===== src/rtl/fwd_scoreboard_mux.sv =====
// Forwarding and load-use hazard unit: tracks in-flight destination tags and
// resolves each ID source operand to the youngest producer or the register file.
module fwd_scoreboard_mux #(
  parameter int DATA_W     = 32,
  parameter int REG_AW     = 5,
  parameter int NUM_SRC    = 2,
  parameter int STAGES     = 3,
  parameter int LOAD_READY = 1,
  parameter int SEL_W      = 2
) (
  input  logic                        clk,
  input  logic                        rst_n,
  input  logic                        issue_valid,
  input  logic [REG_AW-1:0]           issue_dst,
  input  logic                        issue_wen,
  input  logic                        issue_load,
  input  logic                        flush,
  input  logic [NUM_SRC*REG_AW-1:0]   src_addr,
  input  logic [NUM_SRC*DATA_W-1:0]   rf_data,
  input  logic [STAGES*DATA_W-1:0]    stage_data,
  output logic [NUM_SRC*DATA_W-1:0]   fwd_data,
  output logic [NUM_SRC*SEL_W-1:0]    fwd_sel,
  output logic                        stall,
  output logic [15:0]                 stall_cnt
);

  if (STAGES < 1) begin : g_bad_stages
    $error("STAGES must be at least 1");
  end
  if (SEL_W < $clog2(STAGES + 1)) begin : g_bad_sel
    $error("SEL_W too narrow for STAGES+1 select codes");
  end
  if (LOAD_READY > STAGES - 1) begin : g_bad_ready
    $error("LOAD_READY must be <= STAGES-1");
  end

  // Handshake: the ID instruction moves into EX on an edge where
  // issue_valid=1, stall=0 and flush=0; on any other edge a bubble enters EX.
  logic                     take;
  logic [STAGES-1:0]        valid_q, valid_d;
  logic [STAGES-1:0]        wen_q, wen_d;
  logic [STAGES-1:0]        load_q, load_d;
  logic [STAGES*REG_AW-1:0] dst_q, dst_d;
  logic [15:0]              cnt_q, cnt_d;
  logic [NUM_SRC-1:0]       not_ready;

  // Scan oldest to youngest so the youngest match overwrites older ones.
  always_comb begin
    fwd_data  = '0;
    fwd_sel   = '0;
    not_ready = '0;
    for (int i = 0; i < NUM_SRC; i++) begin
      fwd_data[i*DATA_W +: DATA_W] = rf_data[i*DATA_W +: DATA_W];
      for (int k = STAGES - 1; k >= 0; k--) begin
        if (valid_q[k] && wen_q[k] &&
            (dst_q[k*REG_AW +: REG_AW] == src_addr[i*REG_AW +: REG_AW]) &&
            (src_addr[i*REG_AW +: REG_AW] != '0)) begin
          fwd_sel[i*SEL_W +: SEL_W]    = SEL_W'(k + 1);
          fwd_data[i*DATA_W +: DATA_W] = stage_data[k*DATA_W +: DATA_W];
          not_ready[i]                 = load_q[k] && (k < LOAD_READY);
        end
      end
    end
  end

  assign stall = issue_valid & (|not_ready);
  assign take  = issue_valid & ~stall & ~flush;

  always_comb begin
    valid_d = valid_q;
    wen_d   = wen_q;
    load_d  = load_q;
    dst_d   = dst_q;
    cnt_d   = cnt_q;
    valid_d[0]          = take;
    wen_d[0]            = take & issue_wen;
    load_d[0]           = take & issue_load;
    dst_d[0 +: REG_AW]  = issue_dst;
    // Older entries always advance; a stall only affects what enters entry 0.
    for (int k = 1; k < STAGES; k++) begin
      valid_d[k]                 = valid_q[k-1];
      wen_d[k]                   = wen_q[k-1];
      load_d[k]                  = load_q[k-1];
      dst_d[k*REG_AW +: REG_AW]  = dst_q[(k-1)*REG_AW +: REG_AW];
    end
    if (stall && (cnt_q != 16'hFFFF)) begin
      cnt_d = cnt_q + 16'd1;
    end
  end

  always_ff @(posedge clk or negedge rst_n) begin
    if (!rst_n) begin
      valid_q <= '0;
      wen_q   <= '0;
      load_q  <= '0;
      dst_q   <= '0;
      cnt_q   <= '0;
    end else begin
      valid_q <= valid_d;
      wen_q   <= wen_d;
      load_q  <= load_d;
      dst_q   <= dst_d;
      cnt_q   <= cnt_d;
    end
  end

  assign stall_cnt = cnt_q;

endmodule


===== config.mk =====
export PLATFORM = ihp-sg13g2
export DESIGN_NAME = fwd_scoreboard_mux
export DESIGN_NICKNAME = d
export VERILOG_FILES = /design/src/rtl/fwd_scoreboard_mux.sv
export SDC_FILE = /design/constraint.sdc
export NUM_CORES = 1
export LEC_CHECK = 0
export BUFFER_PORTS_ARGS = -buffer_cell sg13g2_buf_1
export CORE_MARGIN = 20
export CORE_UTILIZATION = 42
export CTS_CLUSTER_SIZE = 4
export DETAILED_ROUTE_END_ITERATION = 10
export GPL_TIMING_DRIVEN = 0
export PLACE_DENSITY = 0.81
export SLEW_MARGIN = 40
export SYNTH_ARGS = -nofsm -noshare
export SYNTH_HDL_FRONTEND = slang
export SYNTH_SLANG_ARGS = --single-unit
export TNS_END_PERCENT = 50

===== constraint.sdc =====
create_clock -name clk -period 1.1 [get_ports clk]
set_input_delay 0.055 -clock clk [delete_from_list [all_inputs] [get_ports clk]]
set_output_delay 0.055 -clock clk [all_outputs]
set_load 0.02 [all_outputs]

After elaboration in Yosys (flattened, before gate mapping)
Index checks and enable logic that the tools add are counted.
- shift operators: 0
- bitwise logic cells: 7
- $lt $le $gt $ge: 0
- divide/modulo/power cells: 0
- mux-type cells: 14
- eq/ne operators: 7
- multipliers: 0
- add/subtract/negate cells: 1
- reductions and logical operators: 19
- operator list (cell ; number):
    $mux 32 ; 6
    $eq 5x5->1 ; 6
    $add 16x1->16 const B ; 1
    $logic_and 1x1->1 ; 16
    $ne 16x16->1 const B ; 1
    $mux 2 ; 6
    $reduce_bool 5->1 ; 2
    $and 1x1->1 ; 5
    $mux 1 ; 2
    $not 1->1 ; 2
    $reduce_or 2->1 ; 1
- output and inout bits: 85
- input bits: 181
- memories kept: 0
- RAM bits: 0
- register bits after elaboration: 38
- memory bits (read-only): 0
- word-level logic and storage cells: 53
- latch bits: 0

Logic depth before layout (Yosys ltp)
Gate-level depths: netlist of the first run.
- word-level depth: 10
- depth in mapped cells: 8
- mapped depth without buffers: 5

Least setup slack after synthesis of the first run
OpenSTA, ideal clock, no wires.
- kind: register to register
- from: register cnt_q[8], in the netlist stall_cnt[8]
- to: register cnt_q[4], in the netlist stall_cnt[4]
- arrival time: 1086 ps
- clock period less this slack: 1216 ps
- library setup time: 130 ps
- stages on the path, launching flop included: 7
- buffers on the path: 1
- path slack: -116 ps
- data required time: 970 ps
- cell sequence: dfrbpq_1 > and4_1 > buf_4 > nand4_1 > nor3_2 > nor4_1 > xor2_1
- cells in the longest elaborated chain, start to end: 2
- RTL lines (item ; line ; text):
    start, declared ; 44 ; logic [15:0] cnt_q, cnt_d;
    start signal, assigned ; 103 ; cnt_q <= cnt_d;
    $ne 16x16->1 ; 86 ; if (stall && (cnt_q != 16'hFFFF)) begin
    $logic_and 1x1->1 ; 86 ;
Every way passes these cells.
A chain may end at the register's enable or synchronous reset.

Worst setup path in the final report of the first run
- from: register dst_q[12]
- to: output fwd_data[43]
- cells in the longest elaborated chain, start to end: 6
- RTL lines (item ; line ; text):
    start, declared ; 43 ; logic [STAGES*REG_AW-1:0] dst_q, dst_d;
    start signal, assigned ; 102 ; dst_q <= dst_d;
    $eq 5x5->1 ; 56 ; (dst_q[k*REG_AW +: REG_AW] == src_addr[i*REG_AW +: REG_AW]) &&
    $logic_and 1x1->1 ; 55 ; if (valid_q[k] && wen_q[k] &&
    $logic_and 1x1->1 ; 56 ;
    $mux 32 (3 in a row) ; 55 ;
    end, declared ; 21 ; output logic [NUM_SRC*DATA_W-1:0] fwd_data,
Every way passes these cells.

==> results of run 1 <==
==> layout by cell type (no fill, tap or decap), drive strengths merged <==
cell,n
a21oi,3
inv,11
dlygate4sd3,7
o21ai,132
nor2b,2
nand2b,1
or3,1
xor2,37
nand2,77
xnor2,3
a221oi,69
nor4,13
nand3,7
nand4,8
dfrbpq,38
a22oi,1
and3,8
or2,5
nor3,9
mux2,1
and2,40
and4,2
nor2,12
buf,419
==> sequential cells by signal, indices dropped and copies added, names as in the netlist <==
signal and flops:
dst_q 15, valid_q 3, wen_q 3, load_q 1, stall_cnt 16
==> report_power, final <==
group | switching [uW] | internal [uW]
logic | 394 | 348
registers | 21.8 | 1870
clock network | 309 | 356
total | 725 | 2580
==> metrics by stage <==
stage	worst slack, ns	total power, uW	area, um2	setup TNS, ns	hold slack, ns
3_5_place_dp	-0.6446	2517	9288	-38.58	0.1390
5_1_grt	-0.6468	3410	11240	-44.95	0.03526
4_1_cts	-0.5338	3278	10960	-34.48	0.03208
2_1_floorplan	-0.07351	2188	7038	-0.6091	0.08723
6_report	-0.5511	3300	11240	-36.63	0.03681
3_3_place_gp	-0.3304	2488	8947	-20.51	0.1409
==> worst paths after layout <==
kind,from,endpoint
max in group asynchronous,rst_n,dst_q[7]$_DFF_PN0_
worst min-delay path,flush,valid_q[0]$_DFF_PN0_
min in group asynchronous,rst_n,wen_q[1]$_DFF_PN0_
worst max-delay path,dst_q[12]$_DFF_PN0_,fwd_data[43]
worst min register to register,wen_q[0]$_DFF_PN0_,wen_q[1]$_DFF_PN0_
worst max register to register,dst_q[1]$_DFF_PN0_,stall_cnt[5]$_DFFE_PN0P_
==> cell families (layout without fill, tap and decap cells) <==
family,count (synthesis),after routing
AO/OA/AOI/OAI,205,205
XOR/XNOR,40,40
buffers and inverters,67,437
flip-flops,38,38
multiplexers,1,1
AND/OR/NAND/NOR,185,185
==> cell type report <==
cell class              count  area (um2)
flip-flops and latches     38        1883
clock buffers              14       166.9
inverters                   9       48.99
plain buffers              58        1022
multi-input cells         431        4619
repair buffers            354        3485
fillers                   746        4810
clock inverters             2       10.89
==> per-layer routing <==
layer / vias to the layer above / track usage, %
Metal5: - / 0
Metal4: 24 / 1.253
Metal3: 557 / 20.56
Metal2: 2799 / 32.82
Metal1: 2748 / -
==> worst max-delay path: stages, from the launching register on <==
cell,delay (ns)
dfrbpq_1,0.22
inv_1,0.05
a221oi_1,0.21
nand4_1,0.16
buf_2,0.15
buf_4,0.10
buf_8,0.08
a221oi_1,0.16
o21ai_1,0.13
buf_2,0.13
==> repair_timing <==
action                                 4_1_cts  5_1_grt
hold buffers                                 7        0
pin swaps                                  105       31
endpoints found under the hold margin        7        0
resized for setup                          223       20
setup buffers                               28       12
setup endpoints to repair                   88       88
gates cloned                                 0        0
==> flow_summary.json, run 1 <==
{
  "outcome": "finished, violations left",
  "violations": "setup timing",
  "top_layer": "Metal5",
  "finalSetupViolations": 88,
  "fin_nets": 1082,
  "cts_tree": "built",
  "peakVddDrop_v": 0.003167,
  "wl_metal2_um": 13140,
  "yosysMostFrequentCell": "o21ai_1",
  "ys_seq_elements": 38,
  "antenna_found_initial": 0,
  "clock_skew_ns": 0.004557,
  "max_freq_mhz": 605.7,
  "htreeDepth": 3,
  "ff2ff_setup_slack_ns": -0.43,
  "dr_total_vias": 6128,
  "yosysUniqueCellTypes": 29,
  "nWellTaps": 0,
  "cp-start-kind": "flop",
  "rows": 33,
  "worstSkewPairLatency_ns": 0.22,
  "first_global_vias": 5643,
  "synth_comb_area_leader": "compound AO/OA/AOI/OAI gates",
  "dp.cells": 846,
  "reg2regPathDepth": 12,
  "boundaryPins": 266,
  "antennaDiodeCount": 0,
  "dp_hpwl_um": 23710,
  "synth-simple-area-share_pct": 23.52,
  "synthMuxAreaShare_pct": 0.2599,
  "wl_metal4_um": 3392,
  "syn2layout_area_growth_pct": 60.98,
  "wl_um": 30150,
  "crit_type": "flop to output port",
  "gr-total-overflow": 0,
  "worst_pin_slew_ns": 0.3225,
  "synth_compound_area_share_pct": 32.05,
  "synth-xor-area-share_pct": 8.318,
  "grt_setup_unrepaired": "true",
  "cts.sinks": 38,
  "syn_avg_cell_area_um2": 13.02,
  "clk_pin_slew_ns": 0.04,
  "synth_area_leaders": "dfrbpq_1 (27%), o21ai_1 (17%), a221oi_1 (14%)",
  "worstHoldPathCells": 3,
  "synth.net_count": 717,
  "die-area_um2": 28530,
  "cp_max_fo": 8,
  "place_congestion": 0.6344,
  "drv_fanout": 0,
  "io_buffers": 263,
  "netlist_instances": 536,
  "hp-class": "primary input to flop",
  "grt_pass1_wl_um": 42490,
  "core_um2": 16050,
  "synth_flop_cell": "dfrbpq_1",
  "yosys_warnings": 1,
  "cts_root_buffer": "buf_4",
  "final-hold-violation-count": 0,
  "layout-drive-gt1-share_pct": 22.74,
  "endpoint_kind": "output port",
  "layout_min_cycle_time_ns": 1.651,
  "synth_largest_area_cell": "dfrbpq_1",
  "start_util_pct": 43.50,
  "critical_path_required_ns": 1.04,
  "initialDrtViolationCount": 511,
  "grt_max_degree": 9,
  "numCtsBuffers": 9,
  "firstDrtPassIters": 4,
  "leakagePower_uw": 0.4045,
  "metal3RoutedLength_um": 13480,
  "die_w_um": 168.9,
  "grt_use_total_pct": 13.26,
  "setup_slack_ns": -0.5511,
  "syn_area_um2": 6980,
  "drv_cap": 0,
  "via_per_inst": 6.764,
  "yosysSeqAreaShare_pct": 26.67,
  "final_core_util_pct": 70.02,
  "relSlewSlack_pct": 87.14,
  "antenna_left": 0,
  "dieHeight_um": 168.9,
  "final_max_slew_viol_count": 0,
  "stdcell_count": 906,
  "synth.top_cell.area_share_pct": 26.67,
  "cts_buffer_depth": 2,
  "power_density_nw_per_um2": 293.7,
  "drcViolationCount": 0,
  "synth_common_cells": "o21ai_1 (132), nand2_1 (77), a221oi_1 (69)",
  "cp.arrival_ns": 1.60,
  "fin_crit_sh_pct": 150.1,
  "wl_per_cell_um": 33.28
}
No activity file was read; power rests on OpenSTA's default activity.
==> run 2: changes to the inputs <==
--- a/config.mk
+++ b/config.mk
@@ -5,9 +5,10 @@
 export SDC_FILE = /design/constraint.sdc
 export NUM_CORES = 1
 export LEC_CHECK = 0
+export ABC_AREA = 1
 export BUFFER_PORTS_ARGS = -buffer_cell sg13g2_buf_1
 export CORE_MARGIN = 20
-export CORE_UTILIZATION = 42
+export CORE_UTILIZATION = 43
 export CTS_CLUSTER_SIZE = 4
 export DETAILED_ROUTE_END_ITERATION = 10
 export GPL_TIMING_DRIVEN = 0
==> run 2 against run 1 <==
  * The flow still finishes with violations (setup timing)
  * Via count rose by 12%
  * Critical path depth rose by 5
  * Final cell count rose by 22%
  * Fmax fell by 12%
  * Critical path type is now primary input to output port
  * Largest power group unchanged
==> flow_summary.json, run 2 <==
{
  "leakagePower_uw": 0.3700,
  "numCtsBuffers": 9,
  "die-area_um2": 29180,
  "grt_use_total_pct": 14.55,
  "yosysMostFrequentCell": "nand2_1",
  "worstHoldPathCells": 3,
  "dieHeight_um": 170.8,
  "cts_tree": "built",
  "ys_seq_elements": 38,
  "max_stage_delay_ns": 0.33,
  "dr_total_vias": 6876,
  "drv_fanout": 0,
  "worst_pin_slew_ns": 0.3558,
  "clk_pin_slew_ns": 0.04,
  "yosysSeqAreaShare_pct": 25.30,
  "core_um2": 16290,
  "syn_avg_cell_area_um2": 10.39,
  "grt_pass1_wl_um": 46610,
  "final-hold-violation-count": 0,
  "cts.sinks": 38,
  "stdcell_count": 1108,
  "worstSkewPairLatency_ns": 0.23,
  "crit_type": "primary input to output port",
  "antenna_found_initial": 0,
  "reg2reg_to": "stall_cnt[5]$_DFFE_PN0P_",
  "io_buffers": 261,
  "relSlewSlack_pct": 85.81,
  "grt_max_degree": 9,
  "nWellTaps": 0,
  "metal3RoutedLength_um": 15120,
  "peakVddDrop_v": 0.005543,
  "die_w_um": 170.8,
  "cp.arrival_ns": 1.81,
  "endpoint_kind": "output port",
  "place_congestion": 0.5809,
  "grt_setup_unrepaired": "true",
  "gr-total-overflow": 0,
  "layout_commonest_cell": "buf_1",
  "rows": 33,
  "drcViolationCount": 0,
  "hp-class": "primary input to flop",
  "multi_input_area_um2": 4823,
  "dp.cells": 1009,
  "synth_largest_area_cell": "dfrbpq_1",
  "htreeDepth": 3,
  "clock_skew_ns": 0.007033,
  "crit_slowest_cell": "nand4_1",
  "via_per_inst": 6.206,
  "cts_buffer_depth": 2,
  "synth.top_cell.area_share_pct": 25.30,
  "fillCellCount": 627,
  "netlist_instances": 708,
  "min-delay-start": "issue_valid",
  "register_area_um2": 1887,
  "layout_min_cycle_time_ns": 1.867,
  "dp_hpwl_um": 24300,
  "firstDrtPassIters": 5,
  "fin_hold_ws_ns": 0.04657,
  "fin_crit_sh_pct": 169.8,
  "layout-drive-gt1-share_pct": 27.35,
  "antenna_left": 0,
  "wl_um": 35330,
  "finalSetupViolations": 88,
  "power_density_nw_per_um2": 268.5,
  "boundaryPins": 266,
  "yosys_warnings": 1,
  "finalSetupTns_ns": -55.03,
  "antennaDiodeCount": 0,
  "reg2regPathDepth": 13,
  "wl_per_cell_um": 31.89,
  "synth_flop_cell": "dfrbpq_1",
  "drv_cap": 0,
  "yosysUniqueCellTypes": 27,
  "initialDrtViolationCount": 599,
  "min_to": "valid_q[0]$_DFF_PN0_",
  "mostFrequentLayoutCells": "buf_1 (251), inv_1 (110), nand2_1 (102), buf_2 (89), o21ai_1 (84)",
  "violations": "setup timing",
  "synth.net_count": 889,
  "cp_cell_sequence": "buf_2 -> inv_1 -> nand4_1 -> nand4_1 -> nor2_1 -> buf_2 -> buf_1 -> buf_1 -> nor4_2 -> buf_8 -> a22oi_1 -> nand3_1 -> nand2_2 -> buf_8",
  "setup_slack_ns": -0.7673,
  "syn2layout_area_growth_pct": 73.27,
  "synth_common_cells": "nand2_1 (145), inv_1 (123), o21ai_1 (84)",
  "start_util_pct": 45.19,
  "ff2ff_setup_slack_ns": -0.62,
  "fin_nets": 1284,
  "r2r_start": "stall_cnt[0]$_DFFE_PN0P_",
  "final_max_slew_viol_count": 0,
  "largest_reg_flops": 16,
  "wl_metal4_um": 4760,
  "outcome": "finished, violations left",
  "synth_area_leaders": "dfrbpq_1 (25%), nand2_1 (14%), o21ai_1 (10%)",
  "cp-start-kind": "primary input",
  "syn_area_um2": 7359,
  "max_freq_mhz": 535.5,
  "wl_metal2_um": 15340,
  "critical_path_required_ns": 1.04,
  "first_global_vias": 6228,
  "cts_root_buffer": "buf_4",
  "cp_max_fo": 8
}
==> run 2: worst max path at each step <==
stage | from | endpoint | slack, ns | depth (start not counted)
after CTS | dst_q[14]$_DFF_PN0_ | fwd_data[20] | -0.63 | 13
after global placement | src_addr[5] | fwd_data[52] | -0.61 | 12
after floorplan | stall_cnt[0]$_DFFE_PN0P_ | stall_cnt[4]$_DFFE_PN0P_ | -0.36 | 11
after global routing | dst_q[5]$_DFF_PN0_ | fwd_data[35] | -0.82 | 13
after detailed placement | src_addr[5] | fwd_data[61] | -0.90 | 16
final | src_addr[8] | fwd_data[41] | -0.77 | 14
==> run 2: final cells by class <==
class / count / area share (%)
Inverter: 124 / 5.848
Buffer: 37 / 6.389
Multi-Input combinational cell: 503 / 37.82
Sequential cell: 38 / 14.80
Clock inverter: 2 / 0.08537
Timing Repair Buffer: 390 / 33.75
Clock buffer: 14 / 1.309
==> run 2: report_power, final <==
| group | switching (uW) | internal, uW | total [uW] |
|---|---|---|---|
| clock | 348 | 357 | 704 |
| combinational | 453 | 360 | 814 |
| sequential | 23.5 | 1880 | 1910 |
| total | 825 | 2600 | 3420 |
==> run 2: stage by stage <==
step	utilization (%)	worst slack [ns]	total power (uW)	instance area, um2
2_1_floorplan	-	-0.3577	2240	7706
3_3_place_gp	58.95	-0.6102	2538	9600
3_5_place_dp	60.73	-0.8977	2554	9890
4_1_cts	74.71	-0.6292	3347	12170
5_1_grt	78.30	-0.8228	3534	12750
6_report	78.30	-0.7673	3424	12750
==> run 2: timing repair <==
action                                  4_1_cts  5_1_grt
hold buffers                                  8        0
resized for setup                           279       62
hold endpoints to repair                      8        0
endpoints found under the setup margin       88       88
pin swaps                                    50       56
setup buffers                                61       33
==> run 2: cells by family (layout without fill, tap and decap cells) <==
group | after synthesis | in the layout | share of synthesized area, %
flops | 38 | 38 | 25.30
simple gates | 332 | 332 | 37.28
buf+inv | 167 | 567 | 13.86
compound gates | 149 | 149 | 19.22
xor+xnor | 22 | 22 | 4.340
==> run 2: critical path: cells and delay by family <==
kind / cells / cell delay (ns)
buffers and inverters: 7 / 0.77
AND/OR/NAND/NOR: 6 / 0.92
AO/OA/AOI/OAI: 1 / 0.06
==> run 2: routing by layer <==
layer	share of wire, %	vias up	global-route usage [%]
Metal5	0.34	-	0
Metal4	13	13	2.111
Metal3	43	624	22.53
Metal2	43	3136	35.26
Metal1	-	3103	-
==> run 3: changes to the inputs <==
--- a/config.mk
+++ b/config.mk
@@ -8,11 +8,11 @@
 export ABC_AREA = 1
 export BUFFER_PORTS_ARGS = -buffer_cell sg13g2_buf_1
 export CORE_MARGIN = 20
-export CORE_UTILIZATION = 43
+export CORE_UTILIZATION = 40
 export CTS_CLUSTER_SIZE = 4
 export DETAILED_ROUTE_END_ITERATION = 10
 export GPL_TIMING_DRIVEN = 0
-export PLACE_DENSITY = 0.81
+export PLACE_DENSITY = 0.76
 export SLEW_MARGIN = 40
 export SYNTH_ARGS = -nofsm -noshare
 export SYNTH_HDL_FRONTEND = slang
==> run 3 against run 2 <==
  * The flow still finishes with violations (setup timing)
  * Sequential share of layout area rose by 0.34 points
  * Critical path depth decreased by 1
  * Combinational power shrank 3.7%
  * First-iteration DRC count fell by 4.5%
  * Count of clock-buffer cells in the layout unchanged
  * Final cell count shrank 2.2%
  * Critical endpoint is now fwd_data[8]
  * Highest routed layer unchanged
==> flow_summary.json, run 3 (synthesis results as in run 2) <==
{
  "finalPower_uw": 3375,
  "layout_commonest_cell": "buf_1",
  "p_int_uw": 2598,
  "gr-total-overflow": 0,
  "worstSkewPairLatency_ns": 0.22,
  "power_density_nw_per_um2": 270.8,
  "cp.arrival_ns": 1.69,
  "fillCellCount": 859,
  "grt_pass1_wl_um": 45290,
  "io_buffers": 261,
  "boundaryPins": 266,
  "die_w_um": 175.6,
  "first_global_vias": 6069,
  "setup_slack_ns": -0.6497,
  "initialDrtViolationCount": 572,
  "cp_max_fo": 7,
  "seqPwrFrac_pct": 56.5,
  "ff2ff_setup_slack_ns": -0.51,
  "crit_type": "flop to output port",
  "via_per_inst": 5.952,
  "endpoint_kind": "output port",
  "power.switching_uw": 775.8,
  "largest_reg_flops": 16,
  "place_congestion": 0.6389,
  "cts.sinks": 38,
  "wl_um": 32540,
  "fin_crit_sh_pct": 159.1,
  "core_um2": 17910,
  "critical_path_required_ns": 1.04,
  "wl_per_cell_um": 30.01,
  "outcome": "finished, violations left",
  "wl_metal4_um": 2790,
  "drv_cap": 0,
  "cp-start-kind": "flop",
  "final_max_slew_viol_count": 0,
  "start_util_pct": 41.09,
  "cts_buffer_depth": 2,
  "p_sw_share_pct": 22.99,
  "nWellTaps": 0,
  "violations": "setup timing",
  "antennaDiodeCount": 0,
  "antenna_left": 0,
  "mostFrequentLayoutCells": "buf_1 (229), inv_1 (113), nand2_1 (110), o21ai_1 (84), buf_2 (82)",
  "cts_root_buffer": "buf_4",
  "leakagePower_uw": 0.4642,
  "max_freq_mhz": 571.5,
  "grt_setup_unrepaired": "true",
  "clock_skew_ns": 0.006389,
  "p_clk_share_pct": 20.3,
  "dieHeight_um": 175.6,
  "antenna_found_initial": 0,
  "syn2layout_area_growth_pct": 69.35,
  "drcViolationCount": 0,
  "numCtsBuffers": 9,
  "layout-drive-gt1-share_pct": 26.38,
  "die-area_um2": 30850,
  "combPwrFrac_pct": 23.2,
  "cts_tree": "built",
  "finalSetupViolations": 88,
  "grt_max_degree": 9,
  "layout_min_cycle_time_ns": 1.750,
  "final_core_util_pct": 69.59,
  "hp-class": "primary input to flop",
  "wl_metal2_um": 14940,
  "worst_pin_slew_ns": 0.3073,
  "drv_fanout": 0,
  "final-hold-violation-count": 0,
  "relSlewSlack_pct": 87.74,
  "metal3RoutedLength_um": 14800,
  "clk_pin_slew_ns": 0.04,
  "dr_total_vias": 6452,
  "htreeDepth": 3,
  "fin_nets": 1260,
  "peakVddDrop_v": 0.004466,
  "dp_hpwl_um": 24990,
  "firstDrtPassIters": 5,
  "rows": 35,
  "grt_use_total_pct": 13.13
}
==> run 3: metal layers <==
metal / track usage (%) / part of all wire, % / vias to the layer above
Metal5: 0 / 0.025 / -
Metal4: 1.163 / 8.6 / 4
Metal3: 21.65 / 45 / 406
Metal2: 30.89 / 46 / 2991
Metal1: - / - / 3051
==> run 3: power by group through the flow <==
stage | clock [uW] | sequential (uW) | combinational (uW)
2_1_floorplan | 0 | 1910 | 328
4_1_cts | 699 | 1900 | 746
6_report | 684 | 1910 | 784
3_5_place_dp | 0 | 1920 | 639
5_1_grt | 755 | 1910 | 836
3_3_place_gp | 0 | 1920 | 623
==> run 3: worst max-delay path: stages (launching register included) <==
cell and delay [ns]:
dfrbpq_2 0.19, xor2_1 0.11, nor3_2 0.08, nand3_1 0.12, nor3_2 0.14, buf_8 0.12, nor2_2 0.07, inv_4 0.05
buf_16 0.07, buf_2 0.09, buf_16 0.08, o21ai_1 0.06, o21ai_1 0.13, buf_2 0.15
==> run 3: metrics by stage <==
step | TNS, ns | instance area, um2 | setup WS [ns] | hold slack [ns] | cells
global route | -54.51 | 12460 | -0.7291 | 0.02585 | 1084
global placement | -42.31 | 9600 | -0.6207 | 0.1388 | 969
detailed placement | -54.15 | 9898 | -0.9561 | 0.1389 | 1010
floorplan | -7.650 | 7706 | -0.3577 | 0.08723 | 708
CTS | -44.49 | 12040 | -0.6414 | 0.03066 | 1072
finish | -46.00 | 12460 | -0.6497 | 0.03426 | 1084
==> run 3: final timing paths <==
path / startpoint / endpoint / cells after the start
min in group asynchronous: rst_n / wen_q[1]$_DFF_PN0_ / 3
max in group asynchronous: rst_n / stall_cnt[5]$_DFFE_PN0P_ / 4
min: issue_valid / valid_q[0]$_DFF_PN0_ / 3
max reg2reg: stall_cnt[0]$_DFFE_PN0P_ / stall_cnt[5]$_DFFE_PN0P_ / 13
min reg2reg: wen_q[0]$_DFF_PN0_ / wen_q[1]$_DFF_PN0_ / 0
max: dst_q[7]$_DFF_PN0_ / fwd_data[8] / 13
==> run 3: layout make-up <==
type	instances	area (um2)	area share (%)
Clock inverter	2	10.89	0.08735
Sequential cell	38	1887	15.14
Clock buffer	14	166.9	1.339
Buffer	38	792.9	6.362
Multi-Input combinational cell	503	4770	38.27
Timing Repair Buffer	365	4095	32.86
Inverter	124	740.3	5.940
==> run 3: timing repair <==
item / in CTS / in global routing
endpoints found under the setup margin: 88 / 88
gates resized for setup: 272 / 43
hold buffers: 8 / 0
pin swaps: 46 / 52
setup buffers: 44 / 12
endpoints found under the hold margin: 8 / 0
